The PDK used here is ASAP7 with modified .lib files: the timing, capacitance and power values were changed, while the .lef, .gds and wire RC files are unchanged. All results below are for the modified .lib, and differ from what the original PDK gives.

**src/rtl/mem_wb_stage.sv**
```systemverilog
// rtl/mem_wb_stage.sv - memory access and writeback stage with dmem req/ack handshake and access timeout
// Optional feature macro: MISALIGN_TRAP_EN (adds misalign_exc, traps misaligned half/word accesses)
module mem_wb_stage #(
    parameter int TIMEOUT   = 255,
    parameter int TIMEOUT_W = 8
) (
    input  logic        clk,
    input  logic        rst,
    input  logic        in_valid,
    output logic        in_ready,
    input  logic [31:0] instruction_in,
    input  logic [31:0] alu_in,
    input  logic [31:0] store_data,
    input  logic [31:0] pc,
    output logic        dmem_req,
    output logic        dmem_we,
    output logic [3:0]  dmem_be,
    output logic [31:0] dmem_addr,
    output logic [31:0] dmem_wdata,
    input  logic [31:0] dmem_rdata,
    input  logic        dmem_ack,
    output logic        wb_en,
    output logic [4:0]  wb_rd,
    output logic [31:0] wb_data,
`ifdef MISALIGN_TRAP_EN
    output logic        misalign_exc,
`endif
    output logic        mem_err
);

    localparam logic [6:0] OPC_LOAD   = 7'b0000011;
    localparam logic [6:0] OPC_STORE  = 7'b0100011;
    localparam logic [6:0] OPC_OP     = 7'b0110011;
    localparam logic [6:0] OPC_OPIMM  = 7'b0010011;
    localparam logic [6:0] OPC_LUI    = 7'b0110111;
    localparam logic [6:0] OPC_AUIPC  = 7'b0010111;
    localparam logic [6:0] OPC_JAL    = 7'b1101111;
    localparam logic [6:0] OPC_JALR   = 7'b1100111;

    typedef enum logic {IDLE, MEM} state_t;

    state_t                 state, state_nx;
    logic [TIMEOUT_W-1:0]   cnt, cnt_nx;
    logic                   req_nx, we_nx, wb_en_nx, mem_err_nx;
    logic [3:0]             be_nx;
    logic [31:0]            addr_nx, wdata_nx, wb_data_nx;
    logic [4:0]             wb_rd_nx;
    logic [2:0]             ld_f3, ld_f3_nx;
    logic [1:0]             ld_off, ld_off_nx;
    logic [4:0]             ld_rd, ld_rd_nx;
    logic                   misalign_nx;

    logic [6:0]  opc;
    logic [4:0]  rd;
    logic [2:0]  f3;
    logic [1:0]  a;
    logic [1:0]  eff_off;
    logic [3:0]  st_be;
    logic [31:0] st_wdata;
    logic        misaligned;
    logic [31:0] ld_shifted;
    logic [31:0] ld_value;
    logic        unused_instr_bits;

    assign opc  = instruction_in[6:0];
    assign rd   = instruction_in[11:7];
    assign f3   = instruction_in[14:12];
    assign a    = alu_in[1:0];
    assign unused_instr_bits = ^instruction_in[31:15];

    assign in_ready = (state == IDLE);

    // Low address bits that cannot apply to the access size are dropped.
    always_comb begin
        eff_off    = 2'b00;
        st_be      = 4'b1111;
        st_wdata   = store_data;
        misaligned = 1'b0;
        case (f3[1:0])
            2'b00: begin
                eff_off  = a;
                st_be    = 4'b0001 << a;
                st_wdata = {4{store_data[7:0]}};
            end
            2'b01: begin
                eff_off    = {a[1], 1'b0};
                st_be      = 4'b0011 << {a[1], 1'b0};
                st_wdata   = {2{store_data[15:0]}};
                misaligned = a[0];
            end
            default: begin
                misaligned = (a != 2'b00);
            end
        endcase
    end

    assign ld_shifted = dmem_rdata >> {ld_off, 3'b000};

    always_comb begin
        case (ld_f3)
            3'b000:  ld_value = {{24{ld_shifted[7]}}, ld_shifted[7:0]};
            3'b001:  ld_value = {{16{ld_shifted[15]}}, ld_shifted[15:0]};
            3'b100:  ld_value = {24'd0, ld_shifted[7:0]};
            3'b101:  ld_value = {16'd0, ld_shifted[15:0]};
            default: ld_value = ld_shifted;
        endcase
    end

    always_comb begin
        state_nx    = state;
        cnt_nx      = cnt;
        req_nx      = dmem_req;
        we_nx       = dmem_we;
        be_nx       = dmem_be;
        addr_nx     = dmem_addr;
        wdata_nx    = dmem_wdata;
        wb_en_nx    = 1'b0;
        wb_rd_nx    = wb_rd;
        wb_data_nx  = wb_data;
        mem_err_nx  = 1'b0;
        ld_f3_nx    = ld_f3;
        ld_off_nx   = ld_off;
        ld_rd_nx    = ld_rd;
        misalign_nx = 1'b0;
        case (state)
            IDLE: begin
                if (in_valid) begin
                    if (opc == OPC_LOAD || opc == OPC_STORE) begin
`ifdef MISALIGN_TRAP_EN
                        if (misaligned) begin
                            misalign_nx = 1'b1;
                        end else begin
`else
                        begin
`endif
                            state_nx  = MEM;
                            cnt_nx    = '0;
                            req_nx    = 1'b1;
                            we_nx     = (opc == OPC_STORE);
                            be_nx     = (opc == OPC_STORE) ? st_be : 4'b1111;
                            addr_nx   = {alu_in[31:2], 2'b00};
                            wdata_nx  = (opc == OPC_STORE) ? st_wdata : dmem_wdata;
                            ld_f3_nx  = f3;
                            ld_off_nx = eff_off;
                            ld_rd_nx  = rd;
                        end
                    end else if (rd != 5'd0) begin
                        case (opc)
                            OPC_JAL, OPC_JALR: begin
                                wb_en_nx   = 1'b1;
                                wb_rd_nx   = rd;
                                wb_data_nx = pc + 32'd4;
                            end
                            OPC_OP, OPC_OPIMM, OPC_LUI, OPC_AUIPC: begin
                                wb_en_nx   = 1'b1;
                                wb_rd_nx   = rd;
                                wb_data_nx = alu_in;
                            end
                            default: ;
                        endcase
                    end
                end
            end
            MEM: begin
                // An ack arriving on the final timeout cycle still completes normally.
                if (dmem_ack) begin
                    state_nx = IDLE;
                    req_nx   = 1'b0;
                    if (!dmem_we && ld_rd != 5'd0) begin
                        wb_en_nx   = 1'b1;
                        wb_rd_nx   = ld_rd;
                        wb_data_nx = ld_value;
                    end
                end else if (cnt == TIMEOUT_W'(TIMEOUT - 1)) begin
                    state_nx   = IDLE;
                    req_nx     = 1'b0;
                    mem_err_nx = 1'b1;
                end else begin
                    cnt_nx = cnt + TIMEOUT_W'(1);
                end
            end
            default: state_nx = IDLE;
        endcase
    end

    always_ff @(posedge clk or posedge rst) begin
        if (rst) begin
            state      <= IDLE;
            cnt        <= '0;
            dmem_req   <= 1'b0;
            dmem_we    <= 1'b0;
            dmem_be    <= 4'd0;
            dmem_addr  <= 32'd0;
            dmem_wdata <= 32'd0;
            wb_en      <= 1'b0;
            wb_rd      <= 5'd0;
            wb_data    <= 32'd0;
            mem_err    <= 1'b0;
            ld_f3      <= 3'd0;
            ld_off     <= 2'd0;
            ld_rd      <= 5'd0;
        end else begin
            state      <= state_nx;
            cnt        <= cnt_nx;
            dmem_req   <= req_nx;
            dmem_we    <= we_nx;
            dmem_be    <= be_nx;
            dmem_addr  <= addr_nx;
            dmem_wdata <= wdata_nx;
            wb_en      <= wb_en_nx;
            wb_rd      <= wb_rd_nx;
            wb_data    <= wb_data_nx;
            mem_err    <= mem_err_nx;
            ld_f3      <= ld_f3_nx;
            ld_off     <= ld_off_nx;
            ld_rd      <= ld_rd_nx;
        end
    end

`ifdef MISALIGN_TRAP_EN
    always_ff @(posedge clk or posedge rst) begin
        if (rst) misalign_exc <= 1'b0;
        else     misalign_exc <= misalign_nx;
    end
`else
    logic unused_misalign;
    assign unused_misalign = misalign_nx ^ misaligned;
`endif

endmodule

```
**config.mk**
```make
export PLATFORM = asap7
export DESIGN_NAME = mem_wb_stage
export DESIGN_NICKNAME = d
export VERILOG_FILES = /design/src/rtl/mem_wb_stage.sv
export SDC_FILE = /design/constraint.sdc
export NUM_CORES = 1
export LEC_CHECK = 0
export ABC_AREA = 1
export BUFFER_PORTS_ARGS = -buffer_cell BUFx2_ASAP7_75t_R
export CAP_MARGIN = 20
export CORE_MARGIN = 2.5
export CORE_UTILIZATION = 45
export CORNER = TC
export DETAILED_ROUTE_END_ITERATION = 8
export PLACE_DENSITY = 0.72
export SLEW_MARGIN = 20
export SYNTH_ARGS = -nofsm -noshare
export SYNTH_HDL_FRONTEND = slang
export SYNTH_SLANG_ARGS = --single-unit
export TC_NLDM_LIB_FILES = /design/modified/asap7sc7p5t_AO_RVT_TT_nldm_211120.lib /design/modified/asap7sc7p5t_INVBUF_RVT_TT_nldm_220122.lib /design/modified/asap7sc7p5t_OA_RVT_TT_nldm_211120.lib /design/modified/asap7sc7p5t_SIMPLE_RVT_TT_nldm_211120.lib /design/modified/asap7sc7p5t_SEQ_RVT_TT_nldm_220123.lib
```
**constraint.sdc**
```tcl
# times in ps, capacitances in fF
create_clock -name clk -period 780 [get_ports clk]
set_clock_uncertainty 15 [all_clocks]
set_input_delay 39 -clock clk [delete_from_list [all_inputs] [get_ports clk]]
set_output_delay 39 -clock clk [all_outputs]
set_load 10 [all_outputs]
```
**asap7_excerpts/config.mk**
```make
# Some lines of asap7/config.mk
# The design's config.mk overrides what is set with ?=.
export DONT_USE_CELLS          = *x1p*_ASAP7* *xp*_ASAP7*
export DONT_USE_CELLS          += SDF* ICG*
export MIN_ROUTING_LAYER       ?= M2
export MIN_CLK_ROUTING_LAYER   ?= M4
export MAX_ROUTING_LAYER       ?= M7
```
**asap7_excerpts/tech.lef**
```lef
# Some lines of asap7/lef/asap7_tech_1x_201209.lef
LAYER M1
  TYPE ROUTING ;
  DIRECTION VERTICAL ;
  PITCH 0.036 ;
  WIDTH 0.018 ;
END M1
LAYER M2
  TYPE ROUTING ;
  DIRECTION HORIZONTAL ;
  WIDTH 0.018 ;
  PITCH 0.045 0.036 ;
END M2
LAYER M3
  TYPE ROUTING ;
  DIRECTION VERTICAL ;
  PITCH 0.036 ;
  WIDTH 0.018 ;
END M3
LAYER M4
  TYPE ROUTING ;
  DIRECTION HORIZONTAL ;
  PITCH 0.048 ;
  WIDTH 0.024 ;
END M4
LAYER M5
  TYPE ROUTING ;
  DIRECTION VERTICAL ;
  PITCH 0.048 ;
  WIDTH 0.024 ;
END M5
LAYER M6
  TYPE ROUTING ;
  DIRECTION HORIZONTAL ;
  PITCH 0.064 ;
  WIDTH 0.032 ;
END M6
LAYER M7
  TYPE ROUTING ;
  DIRECTION VERTICAL ;
  PITCH 0.064 ;
  WIDTH 0.032 ;
  TYPE ROUTING ;
  DIRECTION VERTICAL ;
END M7
# Some lines of asap7/lef/asap7sc7p5t_28_R_1x_220121a.lef
SITE asap7sc7p5t
  CLASS CORE ;
  SIZE 0.054 BY 0.270 ;
END asap7sc7p5t
```
**asap7_excerpts/setRC.tcl**
```tcl
# Some lines of asap7/setRC.tcl
# kohm/um and fF/um, for estimates until the routed wires are extracted.
set_layer_rc -layer M2 -resistance 4.62311E-02 -capacitance 1.84542E-01
set_layer_rc -layer M3 -resistance 3.63251E-02 -capacitance 1.53955E-01
set_layer_rc -layer M4 -resistance 2.03083E-02 -capacitance 1.89434E-01
set_layer_rc -layer M5 -resistance 1.93005E-02 -capacitance 1.71593E-01
set_layer_rc -layer M6 -resistance 1.18619E-02 -capacitance 1.76146E-01
set_layer_rc -layer M7 -resistance 1.25311E-02 -capacitance 1.47030E-01
set_wire_rc -signal -resistance 3.23151E-02 -capacitance 1.73323E-01
set_wire_rc -clock -resistance 5.13971E-02 -capacitance 1.44549E-01
```
**asap7_excerpts/modified/cells.lib**
```liberty
/* Modified .lib (not the original ASAP7 values) */
/* Excerpt of the modified library that the flow read. It holds, for a selection of cell families,
   the type with the most instances after synthesis of the first run. Some cells of the worst setup
   path after layout of the first run are included. Delay tables are given for some arcs of that
   path, cut to the rows and columns near its slews and loads. Where several tables fit an arc's
   edges, the slowest sets its delay; tables that set no delay on this path are left out. The other
   tables are samples, cut to their first index points. All files have the units and conditions of
   the first. Everything else is left out. */
/* /design/modified/asap7sc7p5t_AO_RVT_TT_nldm_211120.lib (modified) */
library (asap7sc7p5t_AO_RVT_TT_nldm_211120) {
  delay_model : table_lookup;
  capacitive_load_unit (1,ff);
  leakage_power_unit : "1pW";
  time_unit : "1ps";
  voltage_unit : "1V";
  nom_voltage : 0.7;
  lu_table_template (delay_template_7x7_x1) {
    variable_1 : input_net_transition;
    variable_2 : total_output_net_capacitance;
  }
  power_lut_template (power_template_7x7_x1) {
    variable_1 : input_transition_time;
    variable_2 : total_output_net_capacitance;
  }
  cell (AO21x1_ASAP7_75t_R) {
    area : 0.08748;
    leakage_power () {
      value : 89.7864;
    }
    pin (Y) {
      direction : output;
      function : "(A1 * A2) + (B)";
      max_capacitance : 46.08;
      internal_power () {
        related_pin : "B";
        when : "(!A1 * !A2)";
        rise_power (power_template_7x7_x1) {
          index_1 ("5, 10");
          index_2 ("0.72, 1.44");
          values ( \
            "0.0677182, 0.0704344", \
            "0.064931, 0.0674938" \
          );
        }
      }
    }
    pin (A1) {
      direction : input;
      capacitance : 0.739513;
    }
    pin (A2) {
      direction : input;
      capacitance : 0.758127;
    }
    pin (B) {
      direction : input;
      capacitance : 0.75908;
    }
  }
  cell (AOI21x1_ASAP7_75t_R) {
    area : 0.11664;
    pin (Y) {
      direction : output;
      function : "(!A1 * !B) + (!A2 * !B)";
      max_capacitance : 23.04;
      timing () {
        related_pin : "B";
        timing_sense : negative_unate;
        timing_type : combinational;
        when : "(A1 * !A2)";
        cell_fall (delay_template_7x7_x1) {
          index_1 ("10, 20, 40");
          index_2 ("0.36, 0.72, 1.44");
          values ( \
            "8.86163, 10.2472, 12.5593", \
            "11.4344, 13.317, 16.3836", \
            "14.9222, 17.4608, 21.7699" \
          );
        }
      }
    }
    pin (A1) {
      direction : input;
      capacitance : 1.47965;
    }
    pin (A2) {
      direction : input;
      capacitance : 1.28117;
    }
    pin (B) {
      direction : input;
      capacitance : 1.50871;
    }
  }
}
/* /design/modified/asap7sc7p5t_INVBUF_RVT_TT_nldm_220122.lib (modified) */
library (asap7sc7p5t_INVBUF_RVT_TT_nldm_211120) {
  lu_table_template (delay_template_7x7_x1) {
    variable_1 : input_net_transition;
    variable_2 : total_output_net_capacitance;
  }
  power_lut_template (power_template_7x7_x1) {
    variable_1 : input_transition_time;
    variable_2 : total_output_net_capacitance;
  }
  cell (BUFx2_ASAP7_75t_R) {
    area : 0.0729;
    leakage_power () {
      value : 55.9347;
    }
    pin (Y) {
      direction : output;
      function : "A";
      max_capacitance : 92.16;
    }
    pin (A) {
      direction : input;
      capacitance : 0.480851;
    }
  }
  cell (BUFx3_ASAP7_75t_R) {
    area : 0.08748;
    pin (Y) {
      direction : output;
      function : "A";
      max_capacitance : 92.16;
      timing () {
        related_pin : "A";
        timing_sense : positive_unate;
        timing_type : combinational;
        cell_rise (delay_template_7x7_x1) {
          index_1 ("80, 160, 320");
          index_2 ("23.04, 46.08");
          values ( \
            "82.323, 122.234", \
            "95.1232, 135.175", \
            "111.96, 151.777" \
          );
        }
      }
    }
    pin (A) {
      direction : input;
      capacitance : 0.566631;
    }
  }
  cell (INVx1_ASAP7_75t_R) {
    area : 0.04374;
    leakage_power () {
      value : 20.4635;
    }
    pin (Y) {
      direction : output;
      function : "!A";
      max_capacitance : 46.08;
      timing () {
        related_pin : "A";
        timing_sense : negative_unate;
        timing_type : combinational;
        cell_rise (delay_template_7x7_x1) {
          index_1 ("10, 20");
          index_2 ("0.72, 1.44");
          values ( \
            "10.6132, 14.1714", \
            "14.1437, 18.6277" \
          );
        }
      }
      internal_power () {
        related_pin : "A";
        rise_power (power_template_7x7_x1) {
          index_1 ("5, 10");
          index_2 ("0.72, 1.44");
          values ( \
            "0.0705141, 0.0723591", \
            "0.0674175, 0.069158" \
          );
        }
      }
    }
    pin (A) {
      direction : input;
      capacitance : 0.706718;
    }
  }
}
/* /design/modified/asap7sc7p5t_OA_RVT_TT_nldm_211120.lib (modified) */
library (asap7sc7p5t_OA_RVT_TT_nldm_211120) {
  lu_table_template (delay_template_7x7_x1) {
    variable_1 : input_net_transition;
    variable_2 : total_output_net_capacitance;
  }
  cell (OAI21x1_ASAP7_75t_R) {
    area : 0.11664;
    leakage_power () {
      value : 51.8315;
    }
    pin (Y) {
      direction : output;
      function : "(!A1 * !A2) + (!B)";
      max_capacitance : 46.08;
      timing () {
        related_pin : "A1";
        timing_sense : negative_unate;
        timing_type : combinational;
        cell_rise (delay_template_7x7_x1) {
          index_1 ("5, 10, 20");
          index_2 ("0.72, 1.44, 2.88");
          values ( \
            "16.5306, 21.0902, 30.1395", \
            "18.9578, 23.5632, 32.6696", \
            "23.9923, 28.8368, 37.9749" \
          );
        }
      }
    }
    pin (A1) {
      direction : input;
      capacitance : 1.46837;
    }
    pin (A2) {
      direction : input;
      capacitance : 1.2573;
    }
    pin (B) {
      direction : input;
      capacitance : 1.65091;
    }
  }
}
/* /design/modified/asap7sc7p5t_SIMPLE_RVT_TT_nldm_211120.lib (modified) */
library (asap7sc7p5t_SIMPLE_RVT_TT_nldm_211120) {
  lu_table_template (delay_template_7x7_x1) {
    variable_1 : input_net_transition;
    variable_2 : total_output_net_capacitance;
  }
  cell (AND2x2_ASAP7_75t_R) {
    area : 0.08748;
    leakage_power () {
      value : 59.9144;
    }
    pin (Y) {
      direction : output;
      function : "(A * B)";
      max_capacitance : 92.16;
      timing () {
        related_pin : "A";
        timing_sense : positive_unate;
        timing_type : combinational;
        cell_fall (delay_template_7x7_x1) {
          index_1 ("40, 80, 160");
          index_2 ("1.44, 2.88");
          values ( \
            "47.4491, 52.1873", \
            "62.1742, 67.262", \
            "82.9163, 88.5475" \
          );
        }
      }
    }
    pin (A) {
      direction : input;
      capacitance : 0.492993;
    }
    pin (B) {
      direction : input;
      capacitance : 0.536848;
    }
  }
  cell (NAND2x1_ASAP7_75t_R) {
    area : 0.08748;
    leakage_power () {
      value : 45.6178;
    }
    pin (Y) {
      direction : output;
      function : "(!A) + (!B)";
      max_capacitance : 46.08;
    }
    pin (A) {
      direction : input;
      capacitance : 0.881263;
    }
    pin (B) {
      direction : input;
      capacitance : 0.881395;
    }
  }
  cell (NAND2x2_ASAP7_75t_R) {
    area : 0.1458;
    pin (Y) {
      direction : output;
      function : "(!A) + (!B)";
      max_capacitance : 92.16;
      timing () {
        related_pin : "A";
        timing_sense : negative_unate;
        timing_type : combinational;
        cell_rise (delay_template_7x7_x1) {
          index_1 ("80, 160, 320");
          index_2 ("2.88, 5.76, 11.52");
          values ( \
            "51.6751, 65.331, 86.8928", \
            "71.4147, 89.9872, 119.99", \
            "100.056, 125.634, 165.99" \
          );
        }
      }
    }
    pin (A) {
      direction : input;
      capacitance : 1.71062;
    }
    pin (B) {
      direction : input;
      capacitance : 1.81517;
    }
  }
  cell (NOR2x1_ASAP7_75t_R) {
    area : 0.08748;
    leakage_power () {
      value : 59.9058;
    }
    pin (Y) {
      direction : output;
      function : "(!A * !B)";
      max_capacitance : 46.08;
      timing () {
        related_pin : "A";
        timing_sense : negative_unate;
        timing_type : combinational;
        cell_rise (delay_template_7x7_x1) {
          index_1 ("5, 10");
          index_2 ("0.72, 1.44");
          values ( \
            "15.0987, 19.6631", \
            "17.5449, 22.1452" \
          );
        }
      }
    }
    pin (A) {
      direction : input;
      capacitance : 1.24169;
    }
    pin (B) {
      direction : input;
      capacitance : 1.2613;
    }
  }
  cell (OR3x1_ASAP7_75t_R) {
    area : 0.08748;
    leakage_power () {
      value : 64.2112;
    }
    pin (Y) {
      direction : output;
      function : "(A) + (B) + (C)";
      max_capacitance : 46.08;
      timing () {
        related_pin : "A";
        timing_sense : positive_unate;
        timing_type : combinational;
        cell_rise (delay_template_7x7_x1) {
          index_1 ("5, 10");
          index_2 ("0.72, 1.44, 2.88");
          values ( \
            "21.2875, 26.184, 35.4891", \
            "23.9686, 28.8558, 38.1757" \
          );
        }
      }
    }
    pin (A) {
      direction : input;
      capacitance : 0.751216;
    }
    pin (B) {
      direction : input;
      capacitance : 0.702389;
    }
    pin (C) {
      direction : input;
      capacitance : 0.702752;
    }
  }
  cell (TIEHIx1_ASAP7_75t_R) {
    area : 0.04374;
    leakage_power () {
      value : 0.31566;
    }
    pin (H) {
      direction : output;
      function : "1";
    }
  }
  cell (XOR2x2_ASAP7_75t_R) {
    area : 0.16038;
    leakage_power () {
      value : 117.255;
    }
    pin (Y) {
      direction : output;
      function : "(A * !B) + (!A * B)";
      max_capacitance : 92.16;
      timing () {
        related_pin : "A";
        timing_sense : positive_unate;
        timing_type : combinational;
        when : "!B";
        cell_rise (delay_template_7x7_x1) {
          index_1 ("5, 10");
          index_2 ("1.44, 2.88, 5.76");
          values ( \
            "22.6214, 26.4579, 33.033", \
            "23.806, 27.6399, 34.2149" \
          );
        }
      }
    }
    pin (A) {
      direction : input;
      capacitance : 0.819545;
    }
    pin (B) {
      direction : input;
      capacitance : 0.865108;
    }
  }
}
/* /design/modified/asap7sc7p5t_SEQ_RVT_TT_nldm_220123.lib (modified) */
library (asap7sc7p5t_SEQ_RVT_TT_nldm_220123) {
  lu_table_template (delay_template_7x7) {
    variable_1 : input_net_transition;
    variable_2 : total_output_net_capacitance;
  }
  power_lut_template (passive_power_template_7x1) {
    variable_1 : input_transition_time;
  }
  cell (DFFASRHQNx1_ASAP7_75t_R) {
    area : 0.37908;
    leakage_power () {
      value : 199.103;
    }
    pin (QN) {
      direction : output;
      function : "IQN";
      max_capacitance : 46.08;
      timing () {
        related_pin : "CLK";
        timing_sense : non_unate;
        timing_type : rising_edge;
        cell_fall (delay_template_7x7) {
          index_1 ("20, 40");
          index_2 ("11.52, 23.04, 46.08");
          values ( \
            "109.506, 149.056, 225.639", \
            "115.307, 154.826, 231.365" \
          );
        }
      }
    }
    pin (CLK) {
      direction : input;
      capacitance : 0.564737;
      internal_power () {
        when : "(!D * !RESETN * !SETN * !QN)";
        rise_power (passive_power_template_7x1) {
          index_1 ("5, 10");
          values ( \
            "0.256333, 0.253544" \
          );
        }
      }
    }
    pin (D) {
      direction : input;
      capacitance : 0.685248;
    }
    pin (RESETN) {
      direction : input;
      capacitance : 0.902544;
    }
    pin (SETN) {
      direction : input;
      capacitance : 1.31693;
    }
    ff (IQN,IQNN) {
      clear : "!SETN";
      clocked_on : "CLK";
      next_state : "!D";
      preset : "!RESETN";
    }
  }
}
```
The following results are with the modified .lib, not the original.
== Yosys cells after proc, flatten, opt, wreduce, memory -nomap -nowiden ==
Cells that the tools add are included.
W data, S select, Z words.
Storage, ports and cells
  register bits: 126
  input port bits: 164
Operators by class
  add/sub/neg operators: 2
  equal/unequal tests: 24
  shift-type cells: 3
  mux-type cells: 44
  bitwise logic cells: 1
  reductions and logical operators: 16
Operators with widths (number)
  $pmux W32 S2: 3
  $mux W32: 5
  $pmux W32 S4: 1
  $add A32 B3 Y32 const B: 1
  $mux W8: 4
  $shr A32 B5 Y32: 1
  $mux W5: 6
  $eq A7 B6 Y1 const B: 3
  $mux W1: 17
  $pmux W8 S2: 1
  $eq A7 B5 Y1 const B: 2
  $eq A7 B7 Y1 const B: 2
  $ne A2 B2 Y1 const B: 6
  $reduce_and A6 Y1: 2
  $pmux W5 S2: 1
  $reduce_bool A5 Y1: 2
  $add A8 B1 Y8 const B: 1
  $eq A8 B8 Y1 const B: 1
  $pmux W4 S2: 1
  $reduce_and A4 Y1: 2
  $eq A7 B2 Y1 const B: 1
  $eq A3 B3 Y1 const B: 2
  $ne A2 B1 Y1 const B: 3
  $pmux W1 S2: 3
  18 further kinds: 19

== Longest topological paths before layout ==
Gate-level depths: netlist of the first run.
  word-level depth: 7
  gate-level depth with buffers: 11

== Worst setup path before layout of the first run ==
Ideal clock, no wire load.
  kind: register to register
  start point: reg state
  end point: reg dmem_we
  library setup time: 25.4 ps
  arrival time: 438.9 ps
  required time: 739.6 ps
  slack: 300.8 ps
  cell stages (with the launch flop): 8
  path buffers: 4
  period minus slack after synthesis: 479.2 ps
  cells stage by stage: DFFASRHQNx1 -> BUFx3 -> AND2x2 -> BUFx2 -> NAND2x2 -> BUFx2 -> BUFx2 -> AO21x1
On the way
  longest elaborated chain between the ends: 2
RTL lines
  start: declaration: line 42  | state_t state, state_nx;
  start signal: assignment: line 203  | state <= state_nx;
  $not A1 Y1 (no source line)
  $reduce_and A3 Y1 (no source line)
  end signal: assignment: line 206  | dmem_we <= we_nx;
  end: declaration: line 16  | output logic dmem_we,
No other way between the ends.
A chain may end at the register's enable or synchronous reset.

== Worst setup path in the final report of the first run ==
  start point: reg state
  end point: reg dmem_be[2]
On the way
  longest elaborated chain between the ends: 2
RTL lines
  $not A1 Y1 (no source line)
  $reduce_and A3 Y1 (no source line)
  end signal: assignment: line 207  | dmem_be <= be_nx;
  end: declaration: line 17  | output logic [3:0] dmem_be,
No other way between the ends.

== The excerpt's cells in the synthesized netlist of the first run ==
Cells by type
  INVx1: number 200, area of all instances 8.748 µm²
  AO21x1: number 149, area of all instances 13.035 µm²
  DFFASRHQNx1: number 126, area of all instances 47.764 µm²
  NAND2x1: number 96, area of all instances 8.398 µm²
  AOI21x1: number 89, area of all instances 10.381 µm²
  NOR2x1: number 85, area of all instances 7.436 µm²
  AND2x2: number 69, area of all instances 6.036 µm²
  BUFx2: number 46, area of all instances 3.353 µm²
  OAI21x1: number 25, area of all instances 2.916 µm²
  XOR2x2: number 24, area of all instances 3.849 µm²
  OR3x1: number 16, area of all instances 1.400 µm²
  BUFx3: number 11, area of all instances 0.962 µm²
  NAND2x2: number 3, area of all instances 0.437 µm²
  TIEHIx1: number 1, area of all instances 0.044 µm²
  types not in the excerpt (20): number 147, area of all instances 17.715 µm²
  all cells: number 1087, area of all instances 132.474 µm²

== Cell delays on the worst setup path of the routed design of the first run ==
Loads are pin plus wire capacitance. Wire resistance can move a delay away from a plain table lookup.
Launch
  kind: register to register
  launch clock arrival: 111.2 ps
Arc by arc
  DFFASRHQNx1: pins CLK->QN, transitions rise->fall, wire delay to the input 0.0 ps, input transition 23.9 ps, load capacitance 13.85 fF, cell delay 117.7 ps
  AND2x2: pins A->Y, transitions fall->fall, wire delay to the input 2.1 ps, input transition 115.3 ps, load capacitance 2.59 fF, cell delay 75.5 ps
  BUFx3: pins A->Y, transitions fall->fall, wire delay to the input 0.2 ps, input transition 25.5 ps, load capacitance 27.86 fF, cell delay 60.8 ps
  NAND2x2: pins A->Y, transitions fall->rise, wire delay to the input 2.2 ps, input transition 100.9 ps, load capacitance 8.53 fF, cell delay 82.8 ps
  BUFx3: pins A->Y, transitions rise->rise, wire delay to the input 0.2 ps, input transition 97.1 ps, load capacitance 38.38 fF, cell delay 103.3 ps
  AND2x2: pins B->Y, transitions rise->rise, wire delay to the input 2.6 ps, input transition 168.6 ps, load capacitance 1.57 fF, cell delay 67.7 ps
  AOI21x1: pins B->Y, transitions rise->fall, wire delay to the input 0.1 ps, input transition 24.7 ps, load capacitance 0.57 fF, cell delay 13.4 ps
  BUFx2: pins A->Y, transitions fall->fall, wire delay to the input 0.0 ps, input transition 20.5 ps, load capacitance 0.84 fF, cell delay 29.8 ps
  INVx1: pins A->Y, transitions fall->rise, wire delay to the input 0.1 ps, input transition 10.1 ps, load capacitance 0.77 fF, cell delay 10.9 ps
End of the path
  arrival time: 680.7 ps
  required time: 855.8 ps
  slack: 175.2 ps

The following results are with the modified .lib, not the original.
==> results by group, run 1 <==
Drt
  – Routed vias: 11,544
  – Routed M2 length: 1.36 mm
  – Pre-Repair DR Iteration Count: 4
  – Iter 0 DRT Violations: 217
  – DRC violations left: 0
  – Routed len/inst: 2.27 um
  – Final wirelength: 3.99 mm
  – DR vias/cell: 6.57
  – M3 WL: 1.81 mm
  – Remaining antenna violation count: 0
  – Routed length on M4: 541 um

Setup path
  – CP Class: reg2reg
  – Slowest CP cell: DFFASRHQNx1
  – CP max FO: 37
  – Element type at the critical path start: flop
  – R2R Path Start: state
  – Endpoint class of the critical path: flop
  – CP peak stage delay: 118 ps
  – R2R setup slack: 175 ps
  – Worst Path Arrival: 681 ps
  – Worst R2R End: dmem_be[2]
  – CP Cell Sequence: AND2x2, BUFx3, NAND2x2, BUFx3, AND2x2, AOI21x1, BUFx2, INVx1
  – Critical path's top delay family: simple AND/OR/NAND/NOR gates
  – Crit path buffers/inverters: 4
  – Crit path required time: 856 ps
  – Reg2Reg Depth: 8

Die
  – Core area: 287 um^2
  – Starting Density: 0.462
  – Row count: 62
  – # IOs: 274
  – Die W: 22.2 um
  – Die H: 22.2 um
  – Die area: 491 um^2

Place
  – Port Buffers: 254
  – GPL Wtd Cong: 0.551
  – Placed Cells: 1,539
  – HPWL after DPL: 3.05 mm

Global routing
  – Total grt overflow: 0
  – Vias in the first global route: 10,356
  – Largest net degree at the start of global routing: 75
  – First-pass GRT wire length: 5.86 mm
  – GRT Total Usage: 0.0962

Clocking
  – Clock Tree Root: BUFx4
  – TritonCTS clock tree: built
  – Post-CTS Setup Inserts: 0
  – CTS clk-pin slew, worst paths: 25 ps
  – # clock sinks: 126
  – CTS Buf Count: 17
  – CTS resizes: 0
  – Latest clock arrival within the worst-skew pair: 113 ps
  – # H-tree levels: 4
  – Clk buf depth: 2

Yosys
  – Simple-gate share of the synthesized area: 0.257
  – Number of synthesis warnings: 1
  – Compound-Gate Fraction of Synth Area: 0.239
  – Post-synthesis xor/xnor area fraction: 0.0400
  – Adder-cell area share of the yosys netlist: 0
  – Mapped Area: 132 um^2
  – Largest family of logic cells by synthesized area: simple AND/OR/NAND/NOR gates
  – Syn_area_per_cell: 0.122 um^2
  – Post-synth cell types: 34
  – Seq cells post-synth: 126
  – Sequential cell area fraction in the yosys report: 0.361
  – Syn Inst Count: 1,087

Job
  – Max_cap viols: 0

STA
  – Fin Setup TNS: 0 ps
  – Highest Clock Rate: 1.65 GHz
  – Fin. Hold Viols: 0
  – RSZ-0062 raised after global routing: false
  – Final Critical Period: 605 ps
  – Slew HR: 0.231
  – Fin crit share: 0.775
  – Slew of the pin with the lowest slew margin: 246 ps
  – # setup viols final: 0
  – Final Max Slew Viols: 0
  – Hold slack: 6.77 ps

Worst hold path
  – Worst hold start: instruction_in[12]
  – Hold Crit Class: in2reg
  – Hold Crit Depth: 4
  – WHS Endpoint: ld_f3[0]

Power
  – Worst vdd ir: 1.67 mV
  – PwrDens: 4130 mW/mm^2
  – Leakage: 71.5 nW

Cells and area
  – Commonest non-fill, non-tap cell in the layout: BUFx2
  – Cell Count, Final, Fillers Out: 1,758
  – Final net count: 1,785
  – Fraction of layout cells with a size suffix above 1: 0.379
  – Diode count: 0
  – Fillers: 1,527
  – Most frequent cells in the layout: 438 x BUFx2, 197 x INVx1, 149 x AO21x1
  – Area growth syn-to-layout: 33.4%

Run status
  – Outcome: finished clean
==> Yosys cell counts <==
master | instances | area [um^2]
INVx1 | 200 | 8.75
AO21x1 | 149 | 13.0
DFFASRHQNx1 | 126 | 47.8
NAND2x1 | 96 | 8.40
AOI21x1 | 89 | 10.4
NOR2x1 | 85 | 7.44
AND2x2 | 69 | 6.04
AND3x1 | 48 | 4.20
BUFx2 | 46 | 3.35
NAND3x1 | 32 | 5.13
OAI21x1 | 25 | 2.92
XOR2x2 | 24 | 3.85
OA21x2 | 23 | 2.35
OR3x1 | 16 | 1.40
BUFx3 | 11 | 0.962
XNOR2x2 | 9 | 1.44
AO221x1 | 8 | 1.17
AOI211x1 | 6 | 1.05
AOI22x1 | 4 | 0.583
AND4x1 | 3 | 0.306
NAND2x2 | 3 | 0.437
BUFx4 | 2 | 0.204
OR2x2 | 2 | 0.175
AND2x4 | 1 | 0.146
AO22x1 | 1 | 0.131
BUFx4f | 1 | 0.117
BUFx5 | 1 | 0.117
BUFx6f | 1 | 0.146
INVx2 | 1 | 0.0583
NOR2x2 | 1 | 0.146
OR3x2 | 1 | 0.102
OR4x1 | 1 | 0.102
TIEHIx1 | 1 | 0.0437
TIELOx1 | 1 | 0.0437
==> per-stage QoR <==
stage               cell area [um^2]  setup WS, ps  power (mW)   util
floorplan                        138           213       0.479      -
global placement                 156           207       0.536  0.546
CTS                              176           177       0.731  0.614
finish                           177           175       0.729  0.617
global route                     177           161       0.753  0.617
detailed placement               156           204       0.538  0.546
==> how the worst max path moves through the flow <==
stage	startpoint	endpoint	slack, ps	cells past startpoint
floorplan	rst	cnt[0]	213	1
global placement	state	dmem_be[2]	207	7
detailed placement	state	dmem_be[2]	204	7
CTS	state	dmem_be[2]	177	8
global route	state	dmem_be[2]	161	8
finish	state	dmem_be[2]	175	8
==> power breakdown <==
| group | total, mW | switching, mW | leakage (nW) | internal [mW] |
|---|---|---|---|---|
| clock | 0.182 | 0.103 | 3.53 | 0.0793 |
| sequential | 0.215 | 0.0217 | 15.0 | 0.194 |
| combinational | 0.331 | 0.247 | 52.9 | 0.0845 |
| total | 0.729 | 0.371 | 71.5 | 0.357 |
==> kinds of logic after synthesis <==
group,count (synthesis)
and+or+nand+nor,358
buffers and inverters,263
xor gates and xnor gates,33
other,2
DFF,126
AOI/OAI and AO/OA,305
==> flip-flops by register name, indices dropped and copies added (netlist names), 2 cells and up <==
name,count
cnt,8
dmem_be,4
ld_off,2
ld_rd,5
dmem_wdata,32
ld_f3,3
dmem_addr,30
wb_rd,5
wb_data,32
==> area by class of cell <==
| type | instances | area (um^2) | share of cell area |
|---|---|---|---|
| repair buffers | 451 | 33.7 | 0.190 |
| clock buffers | 20 | 4.68 | 0.0265 |
| flip-flops and latches | 126 | 47.8 | 0.270 |
| clock inverters | 12 | 1.60 | 0.00908 |
| multi-input cells | 696 | 70.9 | 0.401 |
| tie cells | 128 | 5.60 | 0.0317 |
| well taps | 124 | 3.62 | 0.0205 |
| inverters | 201 | 8.88 | 0.0502 |
==> timing repair <==
action	CTS	global route
endpoints found under the hold margin	161	1
endpoints found under the setup margin	0	0
hold buffers	183	1
==> worst min-delay path, cell delays in order <==
cell,delay (ps)
BUFx2,21
BUFx2,29
AND3x1,33
AO21x1,28
==> metal layers <==
| layer | track usage | up-vias | part of all wire |
|---|---|---|---|
| M7 | 0 | - | 0 |
| M1 | - | 4384 | - |
| M5 | 0.0419 | 2 | 0.068 |
| M3 | 0.182 | 862 | 0.45 |
| M2 | 0.213 | 6104 | 0.34 |
| M4 | 0.0362 | 192 | 0.14 |
| M6 | 0 | 0 | 0 |
No activity file was read; power rests on OpenSTA's default activity.
==> run 2, diff against run 1 <==
--- a/config.mk
+++ b/config.mk
@@ -5,14 +5,14 @@
 export SDC_FILE = /design/constraint.sdc
 export NUM_CORES = 1
 export LEC_CHECK = 0
-export ABC_AREA = 1
+export ABC_AREA = 0
 export BUFFER_PORTS_ARGS = -buffer_cell BUFx2_ASAP7_75t_R
 export CAP_MARGIN = 20
 export CORE_MARGIN = 2.5
 export CORE_UTILIZATION = 45
 export CORNER = TC
 export DETAILED_ROUTE_END_ITERATION = 8
-export PLACE_DENSITY = 0.72
+export PLACE_DENSITY = 0.73
 export SLEW_MARGIN = 20
 export SYNTH_ARGS = -nofsm -noshare
 export SYNTH_HDL_FRONTEND = slang
==> constraint.sdc (replaced) <==
# times in ps, capacitances in fF
create_clock -name clk -period 610 [get_ports clk]
set_clock_uncertainty 15 [all_clocks]
set_input_delay 30.5 -clock clk [delete_from_list [all_inputs] [get_ports clk]]
set_output_delay 30.5 -clock clk [all_outputs]
set_load 10 [all_outputs]
The following results are with the modified .lib, not the original.
==> run 2 against run 1 <==
  * Power rose by 25%
  * Combinational power up 18%
  * Synthesized area shrank 11%
  * Maximum frequency rose by 3.5%
  * Worst hold slack got worse by 2.3 ps
  * Routed wire length down 4.6%
  * Sequential power grew 33%
  * Critical path type unchanged
  * Largest cell class unchanged
==> results by group, run 2 <==
Run status
  – Outcome: finished clean

Job
  – Max_cap viols: 0 (unchanged)

Die
  – Die area: 451 um^2 (-8.2%)
  – Starting Density: 0.461 (-0.00167)
  – # IOs: 274 (unchanged)
  – Die H: 21.2 um (-4.2%)
  – Core area: 257 um^2 (-10%)
  – Row count: 59 (-4.8%)
  – Die W: 21.2 um (-4.2%)

Power
  – Worst vdd ir: 2.90 mV (+74%)
  – PwrDens: 5650 mW/mm^2 (+37%)
  – Pwr Total: 0.914 mW (+25%)
  – Leakage: 65.5 nW (-8.4%)

Setup path
  – Reg2Reg Depth: 7 (-1)
  – R2R Path Start: state
  – CP endpoint: dmem_wdata[23]
  – Slowest CP cell: OA211x2
  – Element type at the critical path start: flop
  – Endpoint class of the critical path: flop
  – Crit path buffers/inverters: 3 (-1)
  – R2R setup slack: 26 ps (-150 ps)
  – Worst path depth: 7 (-1)
  – CP peak stage delay: 107 ps (-10 ps)
  – Most frequent cell on the critical path: BUFx2
  – CP Class: reg2reg
  – CP max FO: 32 (-14%)
  – Critical path's top delay family: simple AND/OR/NAND/NOR gates
  – CP Cell Sequence: NAND2x1, NOR2x1, BUFx3, OA211x2, BUFx2, AOI21x1, BUFx2
  – Worst Path Arrival: 663 ps (-18 ps)
  – Worst R2R End: dmem_wdata[23]
  – CP Launch Point: state
  – Crit path required time: 689 ps (-167 ps)

Worst hold path
  – Hold Crit Class: in2reg

Place
  – Placed Cells: 1,354 (-12%)
  – HPWL after DPL: 2.87 mm (-6.2%)
  – DP Area: 142 um^2 (-9.0%)
  – Place WS: 83.0 ps (-121 ps)
  – Port Buffers: 254 (unchanged)
  – GPL Wtd Cong: 0.562 (+1.9%)

Global routing
  – GRT Total Usage: 0.0982 (+0.00209)
  – First-pass GRT wire length: 5.59 mm (-4.6%)
  – Vias in the first global route: 9,732 (-6.0%)
  – Total grt overflow: 0 (unchanged)
  – Largest net degree at the start of global routing: 59 (-21%)

Cells and area
  – Final net count: 1,599 (-10%)
  – Top flop regs: dmem_wdata: 32 flops, wb_data: 32 flops, dmem_addr: 30 flops
  – Fillers: 1,401 (-8.3%)
  – Diode count: 0 (unchanged)
  – Commonest non-fill, non-tap cell in the layout: BUFx2
  – Area growth syn-to-layout: 36.6%
  – Multi-input gate area: 58.9 um^2 (-17%)
  – Cell Count, Final, Fillers Out: 1,566 (-11%)
  – Register area: 47.8 um^2 (unchanged)
  – Most frequent cells in the layout: 433 x BUFx2, 133 x INVx1, 126 x DFFASRHQNx1, 126 x TIEHIx1, 86 x OA21x2
  – Fraction of layout cells with a size suffix above 1: 0.526 (+0.147)
  – Core Util, Final: 0.629 (+0.0124)
  – Fin area: 162 um^2 (-8.4%)

Drt
  – Remaining antenna violation count: 0 (unchanged)
  – Pre-Repair DR Iteration Count: 4 (unchanged)
  – Iter 0 DRT Violations: 334 (+54%)
  – Routed vias: 10,820 (-6.3%)
  – Final wirelength: 3.81 mm (-4.6%)
  – DR vias/cell: 6.91 (+5.2%)
  – DRC violations left: 0 (unchanged)
  – Routed len/inst: 2.43 um (+7.1%)

Yosys
  – Post-synth top cells: 134 x INVx1, 126 x DFFASRHQNx1, 86 x OA21x2
  – Syn_area_per_cell: 0.132 um^2 (+8.3%)
  – Yosys top cell by area: DFFASRHQNx1
  – Top_reg_cell synth: DFFASRHQNx1
  – Syn Inst Count: 898 (-17%)
  – Post-synth cell types: 45 (+32%)
  – Largest cells by area after synthesis: DFFASRHQNx1 40%, OA21x2 7.4%, AO21x1 5.0%
  – Cell with the most instances after synthesis: INVx1
  – Seq cells post-synth: 126 (unchanged)
  – Sequential cell area fraction in the yosys report: 0.403 (+0.0426)
  – Synth top area share: 0.403 (+0.0426)
  – Number of synthesis warnings: 1 (unchanged)
  – Mapped Area: 118 um^2 (-11%)
  – Synth async-reset ratio: 1.00 (unchanged)

Clocking
  – # clock sinks: 126 (unchanged)
  – Clock Tree Root: BUFx4
  – CTS clk-pin slew, worst paths: 22 ps (-2 ps)
  – Latest clock arrival within the worst-skew pair: 112 ps (about the same)
  – Hold_buf cts: 173 (-5.5%)
  – TritonCTS clock tree: built
  – CTS Buf Count: 17 (unchanged)
  – Clk buf depth: 2 (unchanged)
  – # H-tree levels: 4 (unchanged)
  – Post-CTS Setup Inserts: 0 (unchanged)

STA
  – Final Critical Period: 584 ps (-20.4 ps)
  – Final worst slack: 25.6 ps (-150 ps)
  – Hold slack: 4.46 ps (-2.31 ps)
  – Highest Clock Rate: 1.71 GHz (+3.5%)
  – # setup viols final: 0 (unchanged)
  – RSZ-0062 raised after global routing: false
  – Final Max Slew Viols: 0 (unchanged)
  – Fin. Hold Viols: 0 (unchanged)
  – Fin Setup TNS: 0 ps (unchanged)
  – Slew of the pin with the lowest slew margin: 241 ps (-5.01 ps)
  – Fin crit share: 0.958 (+0.183)
  – Slew HR: 0.247 (+0.0156)
-- run 2: cell types whose count changed after synthesis, sizes merged, moves of 17 or more --
cell / before / now
AND3: 48 / 23
AND2: 70 / 45
INV: 201 / 137
AOI21: 89 / 22
NOR2: 86 / 17
NAND2: 99 / 62
NAND3: 32 / 0
XOR2: 24 / 7
AO21: 149 / 69
OR2: 2 / 56
OA21: 23 / 86
OA211: 0 / 47
-- run 2: how the worst min path moves through the flow --
stage / startpoint / cells past startpoint / endpoint
floorplan: dmem_ack / 2 / mem_err
global placement: dmem_be[3] / 1 / dmem_be[3]
detailed placement: dmem_be[3] / 1 / dmem_be[3]
CTS: pc[19] / 5 / wb_data[19]
global route: dmem_rdata[29] / 5 / wb_data[13]
finish: dmem_rdata[29] / 5 / wb_data[13]
-- run 2: routing by layer --
metal,global-route usage,up-vias,wire length [um]
M7,0,-,0
M6,0,0,0
M5,0.0493,2,315
M4,0.0488,209,522
M3,0.187,854,1740
M2,0.199,5801,1230
M1,-,3954,-
-- run 2: cell type report --
cell class	count	share of cell area
clock buffer	21	0.0302
clock inverter	11	0.00838
inverter	137	0.0378
multi-input combinational	570	0.364
sequential	126	0.295
tap	118	0.0213
tie	128	0.0346
timing repair buffer	455	0.208
-- run 2: worst min-delay path: stages --
cell and delay, ps:
BUFx2 25, AO22x1 30, NAND2x1 15, AO21x1 28, OAI22x1 17
-- run 2: logic make-up (layout without fill, tap and decap cells) --
group / after synthesis / count (layout) / share of synthesized area
xor gates and xnor gates: 31 / 31 / 0.0422
other: 2 / 128 / 0.000738
and+or+nand+nor: 268 / 268 / 0.207
DFF: 126 / 126 / 0.403
buffers and inverters: 200 / 624 / 0.0988
AOI/OAI and AO/OA: 271 / 271 / 0.248
-- run 2: report_power, final --
part	switching, mW	internal [mW]
Clock	0.132	0.105
Combinational	0.288	0.103
Sequential	0.0273	0.259
Total	0.447	0.466
==> run 3, diff against run 2 <==
--- a/config.mk
+++ b/config.mk
@@ -9,10 +9,10 @@
 export BUFFER_PORTS_ARGS = -buffer_cell BUFx2_ASAP7_75t_R
 export CAP_MARGIN = 20
 export CORE_MARGIN = 2.5
-export CORE_UTILIZATION = 45
+export CORE_UTILIZATION = 54
 export CORNER = TC
 export DETAILED_ROUTE_END_ITERATION = 8
-export PLACE_DENSITY = 0.73
+export PLACE_DENSITY = 0.84
 export SLEW_MARGIN = 20
 export SYNTH_ARGS = -nofsm -noshare
 export SYNTH_HDL_FRONTEND = slang
==> constraint.sdc (replaced) <==
# times in ps, capacitances in fF
create_clock -name clk -period 592 [get_ports clk]
set_clock_uncertainty 15 [all_clocks]
set_input_delay 29.6 -clock clk [delete_from_list [all_inputs] [get_ports clk]]
set_output_delay 29.6 -clock clk [all_outputs]
set_load 10 [all_outputs]
The following results are with the modified .lib, not the original.
==> run 3 against run 2 <==
  * Global-route usage grew 1.4 points
  * Maximum frequency up 13%
  * Sequential share of layout area is 0.20 points higher
  * Combinational power increased by 3%
  * First-iteration DRC count decreased by 17%
  * Register-to-register slack improved by 49 ps
  * Largest cell class unchanged
  * Routed wire length fell by 0.13%
  * Critical path type unchanged
  * Final area shrank 0.68%
  * Setup slack improved by 49 ps
  * Sequential power increased by 3%
  * Worst hold slack got worse by 0.12 ps
  * Cell count shrank 1.5%
==> results by group, run 3 (same netlist as run 2, synthesis figures left out) <==
Run status
  – Outcome: finished clean

Cells and area
  – Commonest non-fill, non-tap cell in the layout: BUFx2
  – Most frequent cells in the layout: 422 x BUFx2, 133 x INVx1, 126 x DFFASRHQNx1, 126 x TIEHIx1, 86 x OA21x2
  – Fraction of layout cells with a size suffix above 1: 0.522 (-0.00429)
  – Top flop regs: dmem_wdata: 32 flops, wb_data: 32 flops, dmem_addr: 30 flops
  – Fin area: 161 um^2 (-0.68%)
  – Fillers: 1,001 (-29%)
  – Diode count: 0 (unchanged)
  – Cell Count, Final, Fillers Out: 1,543 (-1.5%)
  – Area growth syn-to-layout: 35.6%
  – Final net count: 1,587 (-0.75%)

STA
  – Fin. Hold Viols: 0 (unchanged)
  – Fin crit share: 0.874 (-0.0845)
  – Final Critical Period: 517 ps (-67.3 ps)
  – # setup viols final: 0 (unchanged)
  – Slew HR: 0.231 (-0.0161)
  – Fin Setup TNS: 0 ps (unchanged)
  – Highest Clock Rate: 1.93 GHz (+13%)
  – RSZ-0062 raised after global routing: false
  – Hold slack: 4.35 ps (-0.117 ps)
  – Slew of the pin with the lowest slew margin: 246 ps (+5.15 ps)
  – Final Max Slew Viols: 0 (unchanged)

Drt
  – Remaining antenna violation count: 0 (unchanged)
  – Routed len/inst: 2.46 um (+1.4%)
  – Routed M2 length: 1.09 mm (-11%)
  – M3 WL: 1.81 mm (+3.9%)
  – Iter 0 DRT Violations: 277 (-17%)
  – DR vias/cell: 7.07 (+2.3%)
  – Routed length on M4: 599 um (+15%)
  – DRC violations left: 0 (unchanged)
  – Routed vias: 10,906 (+0.79%)
  – Final wirelength: 3.80 mm (-0.13%)
  – Pre-Repair DR Iteration Count: 5 (+1)

Global routing
  – Largest net degree at the start of global routing: 70 (+19%)
  – Total grt overflow: 0 (unchanged)
  – First-pass GRT wire length: 5.54 mm (-0.90%)
  – GRT Total Usage: 0.112 (+0.0141)
  – Vias in the first global route: 10,038 (+3.1%)

Die
  – Die area: 393 um^2 (-13%)
  – Die W: 19.8 um (-6.7%)
  – # IOs: 274 (unchanged)
  – Row count: 54 (-8.5%)
  – Starting Density: 0.551 (+0.0906)
  – Core area: 215 um^2 (-16%)
  – Die H: 19.8 um (-6.7%)

Clocking
  – CTS Buf Count: 17 (unchanged)
  – # clock sinks: 126 (unchanged)
  – Clock Tree Root: BUFx4
  – # H-tree levels: 4 (unchanged)
  – Clk buf depth: 2 (unchanged)
  – CTS clk-pin slew, worst paths: 21 ps (about the same)
  – Post-CTS Setup Inserts: 0 (unchanged)
  – TritonCTS clock tree: built
  – Latest clock arrival within the worst-skew pair: 112 ps (about the same)

Setup path
  – Endpoint class of the critical path: flop
  – CP Class: reg2reg
  – CP max FO: 14 (-56%)
  – Crit path required time: 665 ps (-24 ps)
  – Worst Path Arrival: 590 ps (-73 ps)
  – Element type at the critical path start: flop

Power
  – Leakage: 65.2 nW (-0.43%)
  – Worst vdd ir: 2.54 mV (-13%)
  – PwrDens: 5790 mW/mm^2 (+2.5%)

Place
  – GPL Wtd Cong: 0.583 (+3.9%)
  – Port Buffers: 254 (unchanged)
  – Placed Cells: 1,342 (-0.89%)
  – DP Area: 142 um^2 (-0.29%)
  – HPWL after DPL: 2.79 mm (-2.6%)

Worst hold path
  – Hold Crit Class: in2reg

Job
  – Max_cap viols: 0 (unchanged)
==> run 3: changes by cell type in the layout (fill, tap and decap cells not counted), sizes merged <==
cell	previous run	this run
BUF	476	466
CKINVDC	1	0
INV	147	145
==> run 3: critical path, cell delays in order (launching register included) <==
cell and delay, ps:
DFFASRHQNx1 106, NAND2x1 24, OA211x2 73, OR4x1 86
OAI21x1 60, BUFx3 61, AO21x1 29, AO221x1 35
==> run 3: final cells by class <==
cell class                 instances  area [um^2]  area share
sequential                       126         47.8       0.297
clock buffer                      23         5.18      0.0322
timing repair buffer             443         33.3       0.207
multi-input combinational        570         58.9       0.367
tie                              128         5.60      0.0348
clock inverter                     8        0.671     0.00417
tap                              108         3.15      0.0196
inverter                         137         6.11      0.0380
==> run 3: through the flow <==
stage	util	power, mW	worst slack (ps)
floorplan	-	0.612	34.7
detailed placement	0.660	0.687	71.9
finish	0.748	0.930	74.9
global placement	0.660	0.683	74.4
global route	0.748	0.956	60.6
CTS	0.742	0.928	83.8
==> run 3: where the power goes <==
group	leakage [nW]	switching (mW)	internal [mW]
Combinational	46.6	0.296	0.105
Sequential	15.1	0.0296	0.267
Clock	3.54	0.122	0.111
Total	65.2	0.448	0.483
==> run 3: final timing paths <==
kind | from | slack (ps) | end | cells past startpoint
hold / removal | pc[21] | 4 | wb_data[21] | 5
setup reg to reg | ld_off[0] | 75 | wb_data[24] | 7
min in group asynchronous | rst | 6 | dmem_addr[8] | 6
hold reg to reg | dmem_wdata[16] | 51 | dmem_wdata[16] | 1
setup / recovery | ld_off[0] | 75 | wb_data[24] | 7
max in group asynchronous | rst | 402 | mem_err | 8
==> run 3: metal layers <==
layer,share of wire,GRT usage
M2,0.29,0.220
M3,0.47,0.226
M4,0.16,0.0554
M5,0.080,0.0495
M6,0,0
M7,0,0
==> run 3: what timing repair did <==
action / 4_1_cts / 5_1_grt
gates resized for setup: 0 / 0
endpoints found under the setup margin: 0 / 0
hold endpoints to repair: 158 / 41
hold buffers: 160 / 8
